## src/rtl/ram128_arbiter.sv

```systemverilog
// Two-requester front end for a single-port RAM: zero-fills the array after reset,
// then arbitrates round-robin between two valid/ready ports with a registered read response.
module ram128_arbiter #(
  parameter int unsigned Data_width = 32,
  parameter int unsigned Addr_width = 7,
  parameter bit          Init_en    = 1'b1
) (
  input  logic                  clk_i,
  input  logic                  rst_i,
  input  logic [1:0]            req_valid_i,
  input  logic [1:0]            req_we_i,
  input  logic [Addr_width-1:0] req_addr0_i,
  input  logic [Addr_width-1:0] req_addr1_i,
  input  logic [Data_width-1:0] req_wdata0_i,
  input  logic [Data_width-1:0] req_wdata1_i,
  output logic [1:0]            req_ready_o,
  output logic [1:0]            rsp_valid_o,
  output logic [Data_width-1:0] rsp_rdata_o,
  output logic                  init_done_o,
  output logic                  ram_we_o,
  output logic [Addr_width-1:0] ram_addr_o,
  output logic [Data_width-1:0] ram_d_o,
  input  logic [Data_width-1:0] ram_q_i
);

  typedef enum logic [0:0] {StInit, StRun} state_e;

  localparam state_e                  ResetState = Init_en ? StInit : StRun;
  localparam logic [Addr_width-1:0] LastAddr   = '1;

  state_e                  state_q, state_d;
  logic [Addr_width-1:0]   icnt_q, icnt_d;
  logic                    last_q, last_d;
  logic [1:0]              rsp_valid_q, rsp_valid_d;
  logic [Data_width-1:0]   rsp_rdata_q, rsp_rdata_d;
  logic                    init_done_q, init_done_d;
  logic [1:0]              grant;

  // Tie goes to the port that was not served last.
  always_comb begin
    grant = 2'b00;
    if (state_q == StRun) begin
      case (req_valid_i)
        2'b01:   grant = 2'b01;
        2'b10:   grant = 2'b10;
        2'b11:   grant = last_q ? 2'b01 : 2'b10;
        default: grant = 2'b00;
      endcase
    end
  end

  always_comb begin
    state_d     = state_q;
    icnt_d      = icnt_q;
    last_d      = last_q;
    rsp_valid_d = 2'b00;
    rsp_rdata_d = rsp_rdata_q;
    init_done_d = init_done_q;
    ram_we_o    = 1'b0;
    ram_addr_o  = '0;
    ram_d_o     = '0;

    unique case (state_q)
      StInit: begin
        ram_we_o   = 1'b1;
        ram_addr_o = icnt_q;
        icnt_d     = icnt_q + 1'b1;
        if (icnt_q == LastAddr) begin
          state_d     = StRun;
          init_done_d = 1'b1;
        end
      end
      StRun: begin
        init_done_d = 1'b1;
        if (grant[0]) begin
          ram_we_o   = req_we_i[0];
          ram_addr_o = req_addr0_i;
          ram_d_o    = req_wdata0_i;
          last_d     = 1'b0;
          rsp_valid_d[0] = ~req_we_i[0];
        end else if (grant[1]) begin
          ram_we_o   = req_we_i[1];
          ram_addr_o = req_addr1_i;
          ram_d_o    = req_wdata1_i;
          last_d     = 1'b1;
          rsp_valid_d[1] = ~req_we_i[1];
        end
        if (|rsp_valid_d) begin
          rsp_rdata_d = ram_q_i;
        end
      end
      default: state_d = ResetState;
    endcase
  end

  always_ff @(posedge clk_i or posedge rst_i) begin
    if (rst_i) begin
      state_q     <= ResetState;
      icnt_q      <= '0;
      last_q      <= 1'b1;
      rsp_valid_q <= 2'b00;
      rsp_rdata_q <= '0;
      init_done_q <= 1'b0;
    end else begin
      state_q     <= state_d;
      icnt_q      <= icnt_d;
      last_q      <= last_d;
      rsp_valid_q <= rsp_valid_d;
      rsp_rdata_q <= rsp_rdata_d;
      init_done_q <= init_done_d;
    end
  end

  assign req_ready_o = grant;
  assign rsp_valid_o = rsp_valid_q;
  assign rsp_rdata_o = rsp_rdata_q;
  assign init_done_o = init_done_q;

endmodule

```

## config.mk

```make
export PLATFORM = ihp-sg13g2
export DESIGN_NAME = ram128_arbiter
export DESIGN_NICKNAME = d
export VERILOG_FILES = /design/src/rtl/ram128_arbiter.sv
export SDC_FILE = /design/constraint.sdc
export NUM_CORES = 1
export LEC_CHECK = 0
export BUFFER_PORTS_ARGS = -buffer_cell sg13g2_buf_1
export CORE_MARGIN = 18
export CORE_UTILIZATION = 40
export CTS_CLUSTER_SIZE = 5
export DETAILED_ROUTE_END_ITERATION = 8
export GPL_TIMING_DRIVEN = 0
export PLACE_DENSITY_LB_ADDON = 0.2
export SLEW_MARGIN = 20
export SYNTH_ARGS = -nofsm -noshare
export SYNTH_HDL_FRONTEND = slang
export SYNTH_SLANG_ARGS = --single-unit
```

## constraint.sdc

```tcl
create_clock -name clk_i -period 1.9 [get_ports clk_i]
set_input_delay 0.475 -clock clk_i [delete_from_list [all_inputs] [get_ports clk_i]]
set_output_delay 0.475 -clock clk_i [all_outputs]
set_load 0.02 [all_outputs]
```

## ihp-sg13g2_excerpts/config.mk

```make
# From ihp-sg13g2/config.mk (excerpt)
# The design's config.mk overrides what is set with ?=.
export DONT_USE_CELLS += \
sg13g2_lgcp_1 \
sg13g2_sighold \
sg13g2_slgcp_1 \
sg13g2_dfrbp_2
export IO_PLACER_V ?= Metal2
export IO_PLACER_H ?= Metal3
export CORE_MARGIN ?= 17.5
export PLACE_DENSITY ?= 0.65
export MIN_ROUTING_LAYER    ?= Metal2
export MAX_ROUTING_LAYER    ?= Metal5
```

## ihp-sg13g2_excerpts/tech.lef

```lef
# From ihp-sg13g2/lef/sg13g2_tech.lef (excerpt)
LAYER Metal1
  TYPE ROUTING ;
  DIRECTION HORIZONTAL ;
  PITCH 0.42 ;
  WIDTH 0.16 ;
END Metal1
LAYER Metal2
  TYPE ROUTING ;
  DIRECTION VERTICAL ;
  PITCH 0.48 ;
  WIDTH 0.20 ;
END Metal2
LAYER Metal3
  TYPE ROUTING ;
  DIRECTION HORIZONTAL ;
  PITCH 0.42 ;
  WIDTH 0.20 ;
END Metal3
LAYER Metal4
  TYPE ROUTING ;
  DIRECTION VERTICAL ;
  PITCH 0.48 ;
  WIDTH 0.20 ;
END Metal4
LAYER Metal5
  TYPE ROUTING ;
  DIRECTION HORIZONTAL ;
  PITCH 0.42 ;
  WIDTH 0.20 ;
END Metal5
# From ihp-sg13g2/lef/sg13g2_stdcell.lef (excerpt)
SITE CoreSite
  CLASS CORE ;
  SIZE 0.48 BY 3.78 ;
END CoreSite
```

## ihp-sg13g2_excerpts/setRC.tcl

```tcl
# From ihp-sg13g2/setRC.tcl (excerpt)
# Resistance in kohm and capacitance in pF, per um of wire. Final timing uses extracted values instead.
set_layer_rc -layer Metal2 -resistance 2.53519E-03 -capacitance 1.69121E-04
set_layer_rc -layer Metal3 -resistance 1.54329E-03 -capacitance 1.82832E-04
set_layer_rc -layer Metal4 -resistance 6.31424E-04 -capacitance 1.66454E-04
set_layer_rc -layer Metal5 -resistance 6.84051E-04 -capacitance 8.57431E-05
set_wire_rc -signal -resistance 2.07259E-03 -capacitance 1.73072E-04
set_wire_rc -clock -resistance 2.48603E-03 -capacitance 1.44812E-04
```

## ihp-sg13g2_excerpts/cells.lib

```liberty
/* Excerpt of the cell library that the flow read, with its values unchanged. It holds, for a
   selection of cell families, the type with the most total area after synthesis of the first run.
   It also covers part of the worst setup path after synthesis of the first run. Some of that path's
   arcs have their delay table, in full. Of an arc's conditions, only those that set its delay on
   the path are kept. Everything else is left out. */
/* ihp-sg13g2/lib/sg13g2_stdcell_typ_1p20V_25C.lib */
library (sg13g2_stdcell_typ_1p20V_25C) {
  delay_model : table_lookup;
  capacitive_load_unit (1,pf);
  leakage_power_unit : "1pW";
  time_unit : "1ns";
  voltage_unit : "1V";
  nom_temperature : 25;
  nom_voltage : 1.2;
  operating_conditions (sg13g2_stdcell_typ_1p20V_25C) {
    process : 1;
    temperature : 25;
    voltage : 1.2;
  }
  lu_table_template (TIMING_DELAY_7x7ds1) {
    variable_1 : input_net_transition;
    variable_2 : total_output_net_capacitance;
  }
  cell (sg13g2_a22oi_1) {
    area : 10.8486;
    cell_leakage_power : 138.865;
    pin (Y) {
      direction : "output";
      function : "!((A1*A2)+(B1*B2))";
      max_capacitance : 0.3;
      timing () {
        related_pin : "A2";
        timing_sense : negative_unate;
        timing_type : combinational;
        when : "(A1 * B1)";
        cell_fall (TIMING_DELAY_7x7ds1) {
          index_1 ("0.0186, 0.0966, 0.174, 0.3294, 0.6408, 1.263, 2.5074");
          index_2 ("0.001, 0.0234, 0.039, 0.0648, 0.108, 0.18, 0.3");
          values ( \
            "0.0483823, 0.143352, 0.207556, 0.313234, 0.489833, 0.783476, 1.27286", \
            "0.0785711, 0.180684, 0.24529, 0.35105, 0.527692, 0.821877, 1.31111", \
            "0.0991092, 0.213344, 0.280313, 0.387183, 0.563914, 0.857796, 1.34772", \
            "0.128457, 0.267354, 0.341973, 0.455268, 0.635353, 0.929886, 1.41931", \
            "0.169431, 0.35269, 0.443231, 0.572798, 0.768603, 1.07312, 1.56514", \
            "0.22376, 0.479604, 0.596449, 0.759849, 0.99071, 1.33081, 1.84813", \
            "0.296955, 0.653392, 0.818748, 1.03711, 1.3335, 1.7479, 2.33821" \
          );
        }
      }
    }
    pin (A1) {
      direction : "input";
      capacitance : 0.00310361;
      rise_capacitance : 0.00308057;
      fall_capacitance : 0.00312665;
    }
    pin (A2) {
      direction : "input";
      capacitance : 0.00309569;
      rise_capacitance : 0.00314706;
      fall_capacitance : 0.00304433;
    }
    pin (B1) {
      direction : "input";
      capacitance : 0.00303787;
      rise_capacitance : 0.00317505;
      fall_capacitance : 0.0029007;
    }
    pin (B2) {
      direction : "input";
      capacitance : 0.00301539;
      rise_capacitance : 0.00307879;
      fall_capacitance : 0.002952;
    }
  }
  cell (sg13g2_and3_1) {
    area : 12.7008;
    pin (X) {
      direction : "output";
      function : "(A*B*C)";
      max_capacitance : 0.3;
      timing () {
        related_pin : "C";
        timing_sense : positive_unate;
        timing_type : combinational;
        cell_rise (TIMING_DELAY_7x7ds1) {
          index_1 ("0.0186, 0.0966, 0.174, 0.3294, 0.6408, 1.263, 2.5074");
          index_2 ("0.001, 0.0234, 0.039, 0.0648, 0.108, 0.18, 0.3");
          values ( \
            "0.102966, 0.178324, 0.22243, 0.294124, 0.413739, 0.612853, 0.944214", \
            "0.132, 0.208011, 0.252019, 0.323793, 0.443281, 0.642261, 0.973695", \
            "0.152779, 0.230248, 0.274508, 0.346346, 0.466001, 0.665074, 0.997022", \
            "0.18448, 0.264937, 0.309197, 0.381143, 0.500783, 0.699853, 1.03113", \
            "0.230182, 0.31692, 0.361601, 0.433694, 0.553215, 0.752401, 1.08406", \
            "0.288852, 0.39, 0.4359, 0.508476, 0.62829, 0.827051, 1.15799", \
            "0.366046, 0.489932, 0.541633, 0.617824, 0.73948, 0.938305, 1.27002" \
          );
        }
      }
    }
    pin (A) {
      direction : "input";
      capacitance : 0.00253572;
      rise_capacitance : 0.0025286;
      fall_capacitance : 0.00254283;
    }
    pin (B) {
      direction : "input";
      capacitance : 0.00251441;
      rise_capacitance : 0.00255653;
      fall_capacitance : 0.00247229;
    }
    pin (C) {
      direction : "input";
      capacitance : 0.00252248;
      rise_capacitance : 0.00257661;
      fall_capacitance : 0.00246835;
    }
  }
  cell (sg13g2_buf_1) {
    area : 7.2576;
    pin (X) {
      direction : "output";
      function : "A";
      max_capacitance : 0.3;
      timing () {
        related_pin : "A";
        timing_sense : positive_unate;
        timing_type : combinational;
        cell_rise (TIMING_DELAY_7x7ds1) {
          index_1 ("0.0186, 0.0966, 0.174, 0.3294, 0.6408, 1.263, 2.5074");
          index_2 ("0.001, 0.0234, 0.039, 0.0648, 0.108, 0.18, 0.3");
          values ( \
            "0.0497009, 0.115315, 0.158891, 0.230819, 0.350969, 0.551218, 0.884669", \
            "0.0829743, 0.149228, 0.192875, 0.26469, 0.385024, 0.585176, 0.91895", \
            "0.103788, 0.170779, 0.214343, 0.286279, 0.406452, 0.606907, 0.940268", \
            "0.132908, 0.202704, 0.246186, 0.317797, 0.437829, 0.63809, 0.971759", \
            "0.172056, 0.249008, 0.292117, 0.363637, 0.483223, 0.683356, 1.01661", \
            "0.224761, 0.315172, 0.358203, 0.429152, 0.5489, 0.747993, 1.08054", \
            "0.295565, 0.406667, 0.45348, 0.525325, 0.64542, 0.845755, 1.1786" \
          );
        }
      }
    }
    pin (A) {
      direction : "input";
      capacitance : 0.00226339;
      rise_capacitance : 0.00229273;
      fall_capacitance : 0.00223405;
    }
  }
  cell (sg13g2_dfrbpq_1) {
    area : 48.9888;
    cell_leakage_power : 510.516;
    pin (Q) {
      direction : "output";
      function : "IQ";
      max_capacitance : 0.3;
    }
    pin (CLK) {
      direction : "input";
      capacitance : 0.00276968;
      rise_capacitance : 0.00296935;
      fall_capacitance : 0.00253673;
    }
    pin (D) {
      direction : "input";
      capacitance : 0.00141962;
      rise_capacitance : 0.00140953;
      fall_capacitance : 0.00142972;
    }
    pin (RESET_B) {
      direction : "input";
      capacitance : 0.00508666;
      rise_capacitance : 0.00509659;
      fall_capacitance : 0.00507838;
    }
    ff (IQ,IQN) {
      clear : "RESET_B'";
      clocked_on : "CLK";
      next_state : "D";
    }
  }
  cell (sg13g2_inv_1) {
    area : 5.4432;
    cell_leakage_power : 63.0032;
    pin (Y) {
      direction : "output";
      function : "!(A)";
      max_capacitance : 0.3;
    }
    pin (A) {
      direction : "input";
      capacitance : 0.00286745;
      rise_capacitance : 0.0029192;
      fall_capacitance : 0.00281571;
    }
  }
  cell (sg13g2_mux2_1) {
    area : 18.144;
    cell_leakage_power : 246.339;
    pin (X) {
      direction : "output";
      function : "(!S*A0)+(S*A1)";
      max_capacitance : 0.3;
    }
    pin (A0) {
      direction : "input";
      capacitance : 0.00278055;
      rise_capacitance : 0.00282301;
      fall_capacitance : 0.00273808;
    }
    pin (A1) {
      direction : "input";
      capacitance : 0.00288461;
      rise_capacitance : 0.0029269;
      fall_capacitance : 0.00284232;
    }
    pin (S) {
      direction : "input";
      capacitance : 0.00505031;
      rise_capacitance : 0.00509659;
      fall_capacitance : 0.00500403;
    }
  }
}
```

Word level (Yosys, flattened, before mapping)

Cells that the tools add are included.

Word-level logic and storage cells: 43
Register bits: 44
Output and inout port bits: 77
Input port bits: 116

Multiplexer cells: 24
Bitwise operators: 3
Reductions and logical operators: 4
$add $sub $neg: 1
Equal/unequal tests: 5

Operators by type and width:

| cell                                                             | number |
|---|---|
| 32-bit 2-to-1 mux                                                | 3 |
| 7-bit 2-to-1 mux                                                 | 2 |
| 7-bit case mux with 2 select lines                               | 1 |
| 1-bit 2-to-1 mux                                                 | 12 |
| 7-bit by 1-bit adder with 7-bit output (second input constant)   | 1 |
| 7-bit == test (second input constant)                            | 1 |
| 2-bit 2-to-1 mux                                                 | 3 |
| 2-bit case mux with 3 select lines                               | 1 |
| 2-bit == test (second input constant)                            | 2 |
| 1-bit case mux with 2 select lines                               | 2 |
| 2-bit AND reduction                                              | 2 |
| 1-bit NOT                                                        | 3 |
| 2-bit by 1-bit == test with 1-bit output (second input constant) | 1 |
| 2-bit != test (second input constant)                            | 1 |
| 2-bit nonzero test                                               | 1 |
| 2-bit OR reduction                                               | 1 |

Depth between registers and ports, before layout

Gate-level depths: netlist of the first run.

Depth in word-level cells: 8
Gate-level depth with buffers: 6
Gate-level depth less buffers: 4

Worst setup path before layout of the first run

No wires, ideal clock.

Path type: input-to-output
From: input req_valid_i[1]
To: output ram_d_o[23]
Path slack: 0.374 ns
Stages: 6
Data arrival time: 1.051 ns
Path buffers: 2
Data required time: 1.425 ns
Cell sequence: nand2_2 > and3_1 > buf_1 > buf_2 > a22oi_1 > inv_1

Elaborated cells between the ends (all ways): 8
Classes of those cells: 3 x eq/ne; 5 x mux

RTL lines:

| what                                                                      | line | text |
|---|---|---|
| start: declaration                                                        | 10   | `input logic [1:0] req_valid_i,` |
| 2-bit == test or 2-bit by 1-bit == test with 1-bit output (tied branches) | 43   | `case (req_valid_i)` |
| 2-bit case mux with 3 select lines *                                      | 43   |  |
| 2-bit 2-to-1 mux *                                                        | 42   | `if (state_q == StRun) begin` |
| named net req_ready_o[0]                                                  | 16   | `output logic [1:0] req_ready_o,` |
| 32-bit 2-to-1 mux *                                                       | 75   | `if (grant[0]) begin` |
| 32-bit 2-to-1 mux *                                                       | 63   | `unique case (state_q)` |
| end: declaration                                                          | 22   | `output logic [Data_width-1:0] ram_d_o,` |

Mark *: on every way through the listed nets, which the timed path passes. The rest lies on a longest branch.

Worst setup path in the final report of the first run

From: input req_valid_i[1]
To: output ram_addr_o[4]

Longest elaborated chain between the ends: 6
Elaborated cells between the ends (all ways): 8
Classes of those cells: 3 x eq/ne; 5 x mux

RTL lines:

| what                                                                      | line | text |
|---|---|---|
| 2-bit == test or 2-bit by 1-bit == test with 1-bit output (tied branches) | 43   |  |
| 2-bit case mux with 3 select lines *                                      | 43   |  |
| 2-bit 2-to-1 mux *                                                        | 42   |  |
| 7-bit 2-to-1 mux                                                          | 81   | `end else if (grant[1]) begin` |
| 7-bit 2-to-1 mux *                                                        | 75   |  |
| 7-bit case mux with 2 select lines *                                      | 63   |  |
| end: declaration                                                          | 21   | `output logic [Addr_width-1:0] ram_addr_o,` |

Mark *: on every way between the ends. The rest lies on a longest branch, timed or not.

Use of the excerpt's cells after synthesis of the first run

Cells by type:

| cell type        | number | area of all instances (µm²) |
|---|---|---|
| dfrbpq_1         | 44     | 2,155.5 |
| mux2_1           | 32     | 580.6 |
| a22oi_1          | 41     | 444.8 |
| inv_1            | 39     | 212.3 |
| buf_1            | 2      | 14.5 |
| and3_1           | 1      | 12.7 |
| other types (18) | 51     | 633.2 |
| all cells        | 210    | 4,053.6 |

Cell delays on the worst setup path before layout of the first run

No wires, ideal clock.

Path type: input-to-output
Input arrival: 0.4750 ns

Arcs:

| cell type | timing arc | edge in and out | slew at the input (ns) | fanout | output load (pF) | cell delay (ns) | output arrival (ns) |
|---|---|---|---|---|---|---|---|
| nand2_2   | B to Y     | fall to rise    | 0.0000                 | 2      | 0.0057           | 0.0251          | 0.5001 |
| and3_1    | C to X     | rise to rise    | 0.0279                 | 1      | 0.0023           | 0.1108          | 0.6108 |
| buf_1     | A to X     | rise to rise    | 0.0311                 | 6      | 0.0170           | 0.1018          | 0.7126 |
| buf_2     | A to X     | rise to rise    | 0.0782                 | 10     | 0.0475           | 0.1566          | 0.8692 |
| a22oi_1   | A2 to Y    | rise to fall    | 0.1058                 | 1      | 0.0028           | 0.0894          | 0.9586 |
| inv_1     | A to Y     | fall to rise    | 0.0526                 | 1      | 0.0200           | 0.0921          | 1.0508 |

Data arrival time: 1.0508 ns
Data required time: 1.4250 ns
Path slack: 0.3742 ns

==> flow_summary.json, run 1 <==
{
  "status": "finished clean",
  "grt_max_degree": 9,
  "crit_slowest_cell": "buf_1",
  "path_class": "in -> out",
  "clk_pin_slew_ps": 40,
  "r2r_slack_ps": 660,
  "ys_types": 24,
  "drt-total-wl_mm": 11.3,
  "netlist_instances": 210,
  "synth-compound-area-share_pct": 12.8,
  "design_area_um2": 5760,
  "drc": 0,
  "drive_gt1_share_pct": 8.31,
  "nNetsFinal": 547,
  "cts_buffers": 9,
  "synth-simple-area-share_pct": 5.68,
  "seq_area_um2": 2160,
  "startpoint": "req_valid_i[1]",
  "maxCapViolCount": 0,
  "cts_root_buffer": "buf_4",
  "htree_levels": 3,
  "die_x_um": 137,
  "viasPerCell": 5.09,
  "portBuffers": 192,
  "synth-seq-cells": 44,
  "initialDrtViolationCount": 115,
  "placed_cell_area_um2": 5590,
  "multi_input_area_um2": 1430,
  "place_inst": 421,
  "min-delay-start": "icnt_q[0]",
  "slew_violations": 0,
  "syn_avg_cell_area_um2": 19.3,
  "antenna_found_initial": 0,
  "hold_viol": 0,
  "yosys_warnings": 1,
  "r2r-end": "rsp_rdata_o[21]",
  "fillCellCount": 544,
  "cts_num_sinks": 44,
  "worstSetupStartpointType": "primary input",
  "clk_latency_ps": 220,
  "hpwlAfterDp_mm": 9.94,
  "coreArea_um2": 9860,
  "ys.flop_type": "dfrbpq_1",
  "wire_per_inst_um": 26.1,
  "cts_setup_buffers": 0,
  "r2r_start": "last_q",
  "ir_drop_mv": 3.35,
  "crit_path_end_kind": "output port",
  "synth.mux.area_fraction_pct": 14.3,
  "cp.arrival_ps": 1340,
  "r2r_cells": 7,
  "cp_cell_sequence": "buf_1 > and2_1 > and2_1 > buf_2 > buf_2 > buf_4 > a22oi_1 > o21ai_1 > buf_1",
  "num_vias": 2206,
  "relSlewSlack_pct": 90.7,
  "finalCriticalPeriod_ps": 1820,
  "rsz0062_at_grt": "no",
  "tightest_slew_ps": 232,
  "clk_path_buf_depth": 2,
  "period_share_pct": 95.6,
  "die_h_um": 137,
  "grt_pass1_wl_mm": 16.6,
  "nWellTaps": 0,
  "synth_comb_area_leader": "multiplexers",
  "fin_worst_skew_ps": 3.98,
  "required_ps": 1420,
  "setup-tns-final_ps": 0,
  "fin_hold_ws_ps": 298,
  "cellPowerDensity_nw_per_um2": 294,
  "syn2layout_area_growth_pct": 41.9,
  "holdPathEnd": "icnt_q[0]",
  "start_util_pct": 41.1,
  "io_pins": 193,
  "synth_nets": 326,
  "grt_pass1_vias": 2457,
  "globalplace.congestion": 0.634,
  "row_count": 26,
  "detail-route-antenna-nets": 0,
  "cts_tree": "done",
  "grt_overflow": 0,
  "seq_area_frac_synth_pct": 53.2,
  "holdPathStages": 1,
  "setup_viol": 0,
  "syn_area_um2": 4060,
  "leakage_nw": 287,
  "final_cell_count_no_fill": 433,
  "drv_fanout": 0,
  "drt-pass1-iter-count": 4,
  "fmax_ghz": 0.551,
  "hold_path_class": "reg -> reg",
  "critPathMaxStageDelay_ps": 140,
  "synth-xor-area-share_pct": 2.51,
  "grt_use_total_pct": 8.20,
  "path_max_fanout": 8,
  "diodes": 0,
  "dieArea_um2": 18700
}
-- synth_stat cells (all sizes together) (2+ instances only) --
cell    count  area, um2
a22oi      41        445
nand2       4       32.7
a21oi       2       18.1
nand3       3       27.2
dfrbpq     44       2160
buf        15        256
nor2        3       21.8
xnor2       7        102
inv        39        212
mux2       32        581
and2        2       18.1
nor2b       5       52.6
nand2b      3       32.7
o21ai       6       54.4
-- timing repair --
item / CTS / global route
setup endpoints to repair: 4 / 28
hold buffers: 0 / 0
resized for setup: 2 / 9
-- through the flow --
step | utilization [%] | setup WS [ps] | total power [mW]
3_5_place_dp | 56.7 | -27.2 | 1.33
2_1_floorplan | - | 374 | 1.27
3_3_place_gp | 55.3 | 122 | 1.32
6_report | 58.4 | 84.1 | 1.69
5_1_grt | 58.4 | 2.62 | 1.74
4_1_cts | 58.2 | 4.75 | 1.70
-- cell usage in the layout, fill, tap and decap left out, types with 2 or more instances in the layout --
cell type,instances
nor2b_1,3
inv_1,43
mux2_1,32
nor2_1,3
buf_2,18
buf_1,202
and2_1,2
dfrbpq_1,44
a21oi_1,2
buf_4,10
nand2_1,3
nand3_1,3
o21ai_1,6
xnor2_1,7
buf_16,3
a22oi_1,41
nand2b_1,2
nor2b_2,2
-- cells by family (layout without fill, tap and decap cells) --
group	Yosys count	after routing
flip-flops	44	44
buffers and inverters	54	277
XOR/XNOR	7	7
AND/OR/NAND/NOR	24	24
multiplexers	32	32
AO/OA/AOI/OAI	49	49
-- flip-flops by register name, summed over array words and instances (netlist names) --
register,count
rsp_valid_o,2
last_q,1
rsp_rdata_o,32
init_done_o,1
state_q,1
icnt_q,7
-- per-layer routing --
metal   wire length (um)  up-vias  track usage, %
Metal5                 0        -               0
Metal4                70        0               0
Metal3              5760       22            14.5
Metal2              5460      986            18.7
Metal1                 -     1198               -
-- final cells by class --
type / count / share of cell area, %
flip-flops and latches: 44 / 37.5
clock buffers: 9 / 2.27
inverters: 39 / 3.69
repair buffers: 211 / 27.0
multi-input cells: 112 / 24.9
clock inverters: 4 / 0.378
plain buffers: 14 / 4.32
-- worst max-delay path by stage --
| stage | depth (start not counted) | endpoint |
|---|---|---|
| finish | 9 | ram_addr_o[4] |
| detailed placement | 9 | ram_addr_o[1] |
| CTS | 9 | ram_d_o[26] |
| global placement | 2 | rsp_rdata_o[18] |
| global route | 9 | ram_addr_o[3] |
| floorplan | 6 | ram_d_o[23] |
-- critical path, delay by kind of cell --
family,cells,cell delay [ps]
buf+inv,5,550
compound gates,2,110
simple gates,2,200
-- where the power goes --
group | switching [mW] | total [mW] | internal, mW
sequential | 0 | 1.24 | 1.24
combinational | 0.0335 | 0.0738 | 0.0403
clock | 0.195 | 0.376 | 0.180
Power figures use the tool's default switching activity.
==> run 2: changes to the inputs <==
--- a/config.mk
+++ b/config.mk
@@ -5,6 +5,7 @@
 export SDC_FILE = /design/constraint.sdc
 export NUM_CORES = 1
 export LEC_CHECK = 0
+export ABC_AREA = 1
 export BUFFER_PORTS_ARGS = -buffer_cell sg13g2_buf_1
 export CORE_MARGIN = 18
 export CORE_UTILIZATION = 40
@@ -12,6 +13,7 @@
 export DETAILED_ROUTE_END_ITERATION = 8
 export GPL_TIMING_DRIVEN = 0
 export PLACE_DENSITY_LB_ADDON = 0.2
+export SKIP_CTS_REPAIR_TIMING = 1
 export SLEW_MARGIN = 20
 export SYNTH_ARGS = -nofsm -noshare
 export SYNTH_HDL_FRONTEND = slang
==> flow_summary.json, run 2 <==
{
  "globalplace.congestion": 0.618,
  "cellPowerDensity_nw_per_um2": 264,
  "synth.mux.area_fraction_pct": 0,
  "initialDrtViolationCount": 115,
  "hpwlAfterDp_mm": 11.4,
  "dieArea_um2": 21000,
  "critPathMaxStageDelay_ps": 150,
  "syn_area_um2": 4750,
  "slew_violations": 0,
  "relSlewSlack_pct": 89.8,
  "grt_pass1_vias": 2891,
  "cts_tree": "done",
  "drive_gt1_share_pct": 17.2,
  "critical_path_buf_inv_count": 5,
  "clk_pin_slew_ps": 40,
  "synth-seq-cells": 44,
  "syn_avg_cell_area_um2": 14.3,
  "fin_worst_skew_ps": 4.82,
  "drv_fanout": 0,
  "clk_latency_ps": 230,
  "synth_nets": 448,
  "setup-tns-final_ps": 0,
  "ys.flop_type": "dfrbpq_1",
  "synth_top_area_cell": "dfrbpq_1",
  "hold_path_class": "reg -> reg",
  "cp_cell_sequence": "buf_1 > nand2_2 > inv_2 > nand2_2 > buf_1 > buf_1 > o21ai_1 > buf_1",
  "rsz0062_at_grt": "no",
  "drt-total-wl_mm": 13.4,
  "num_vias": 2804,
  "coreArea_um2": 11500,
  "yosys_warnings": 1,
  "yosys-top-cells-count": "68 x nand2_1, 66 x nand2_2, 46 x nand3_1, 44 x dfrbpq_1, 43 x inv_1",
  "detail-route-antenna-nets": 0,
  "synth-simple-area-share_pct": 35.4,
  "worstSetupStartpointType": "primary input",
  "status": "finished clean",
  "clk_path_buf_depth": 2,
  "syn2layout_area_growth_pct": 36.9,
  "synth.top_cell.area_share_pct": 45.3,
  "crit_path_end_kind": "output port",
  "largest_reg_flops": 32,
  "placed_cell_area_um2": 6330,
  "critPathMostFrequentCell": "buf_1",
  "grt_overflow": 0,
  "antenna_found_initial": 0,
  "post-route-util_pct": 56.7,
  "nNetsFinal": 677,
  "io_pins": 193,
  "die_h_um": 145,
  "hold_viol": 0,
  "nWellTaps": 0,
  "tightest_slew_ps": 256,
  "final_common_cell": "buf_1",
  "period_share_pct": 95.0,
  "grt_pass1_wl_mm": 20.1,
  "cts_buffers": 9,
  "path_class": "in -> out",
  "layout_common_cells": "220 x buf_1, 68 x nand2_1, 66 x nand2_2, 47 x inv_1, 46 x nand3_1",
  "setup_viol": 0,
  "leakage_nw": 348,
  "synth-compound-area-share_pct": 6.87,
  "ir_drop_mv": 4.14,
  "row_count": 28,
  "drc": 0,
  "synth.area.top_cells": "dfrbpq_1 45%, nand2_2 15%, nand2_1 10%",
  "synth_comb_area_leader": "simple AND/OR/NAND/NOR gates",
  "grt_use_total_pct": 8.58,
  "fin_hold_ws_ps": 306,
  "cp.arrival_ps": 1330,
  "design_area_um2": 6510,
  "wire_per_inst_um": 23.8,
  "die_x_um": 145,
  "cts_root_buffer": "buf_4",
  "portBuffers": 192,
  "htree_levels": 3,
  "synth-xor-area-share_pct": 1.22,
  "viasPerCell": 4.98,
  "crit_slowest_cell": "buf_1",
  "required_ps": 1420,
  "finalCriticalPeriod_ps": 1800,
  "path_max_fanout": 8,
  "crit_family": "buffers and inverters",
  "diodes": 0,
  "netlist_instances": 332,
  "seq_area_frac_synth_pct": 45.3,
  "cts_num_sinks": 44,
  "drt-pass1-iter-count": 4,
  "fmax_ghz": 0.554,
  "start_util_pct": 41.4,
  "synth.most_common_cell": "nand2_1",
  "fillCellCount": 662,
  "grt_max_degree": 9,
  "ys_types": 21,
  "maxCapViolCount": 0
}
run 2: cells by family after synthesis:
family | after synthesis
xor+xnor | 4
simple gates | 185
flops | 44
buf+inv | 64
compound gates | 35
run 2: cell type report:
| cell class | count | area (um2) | share of cell area [%] |
|---|---|---|---|
| repair buffers | 218 | 1600 | 24.6 |
| clock buffers | 9 | 131 | 2.01 |
| multi-input cells | 224 | 2070 | 31.8 |
| clock inverters | 4 | 21.8 | 0.335 |
| flip-flops and latches | 44 | 2160 | 33.2 |
| plain buffers | 18 | 270 | 4.16 |
| inverters | 46 | 259 | 3.99 |
run 2: per-layer routing:
layer / vias up / wire, um / GRT usage, %
Metal5: - / 0 / 0
Metal4: 0 / 39 / 0
Metal3: 18 / 6740 / 14.4
Metal2: 1253 / 6630 / 20.7
Metal1: 1533 / - / -
run 2: worst register-to-register path, delay by kind of cell (launching register included):
family / cells / stage delay, ps
and+or+nand+nor: 5 / 370
buffers and inverters: 4 / 480
DFF: 1 / 240
run 2: final timing paths:
kind,cells after the start,slack (ps),endpoint,start
worst min register to register,2,310,rsp_rdata_o[31],rsp_rdata_o[31]
worst max-delay path,8,100,ram_d_o[17],req_valid_i[1]
worst max register to register,9,700,rsp_rdata_o[6],state_q
worst min-delay path,2,310,rsp_rdata_o[31],rsp_rdata_o[31]
max in group asynchronous,5,700,rsp_rdata_o[31],rst_i
min in group asynchronous,2,500,state_q,rst_i
run 2: per-stage QoR:
stage                     worst slack, ps  cells  power, mW
after floorplan                       427    332       1.27
after global placement               55.1    524       1.33
after detailed placement             3.35    549       1.34
after CTS                            4.29    562       1.73
after global routing                 10.2    563       1.79
final                                95.6    563       1.72
run 2: power breakdown:
part / internal, mW / switching, mW
registers: 1.24 / 0
clock network: 0.181 / 0.218
logic: 0.0405 / 0.0425
total: 1.46 / 0.260
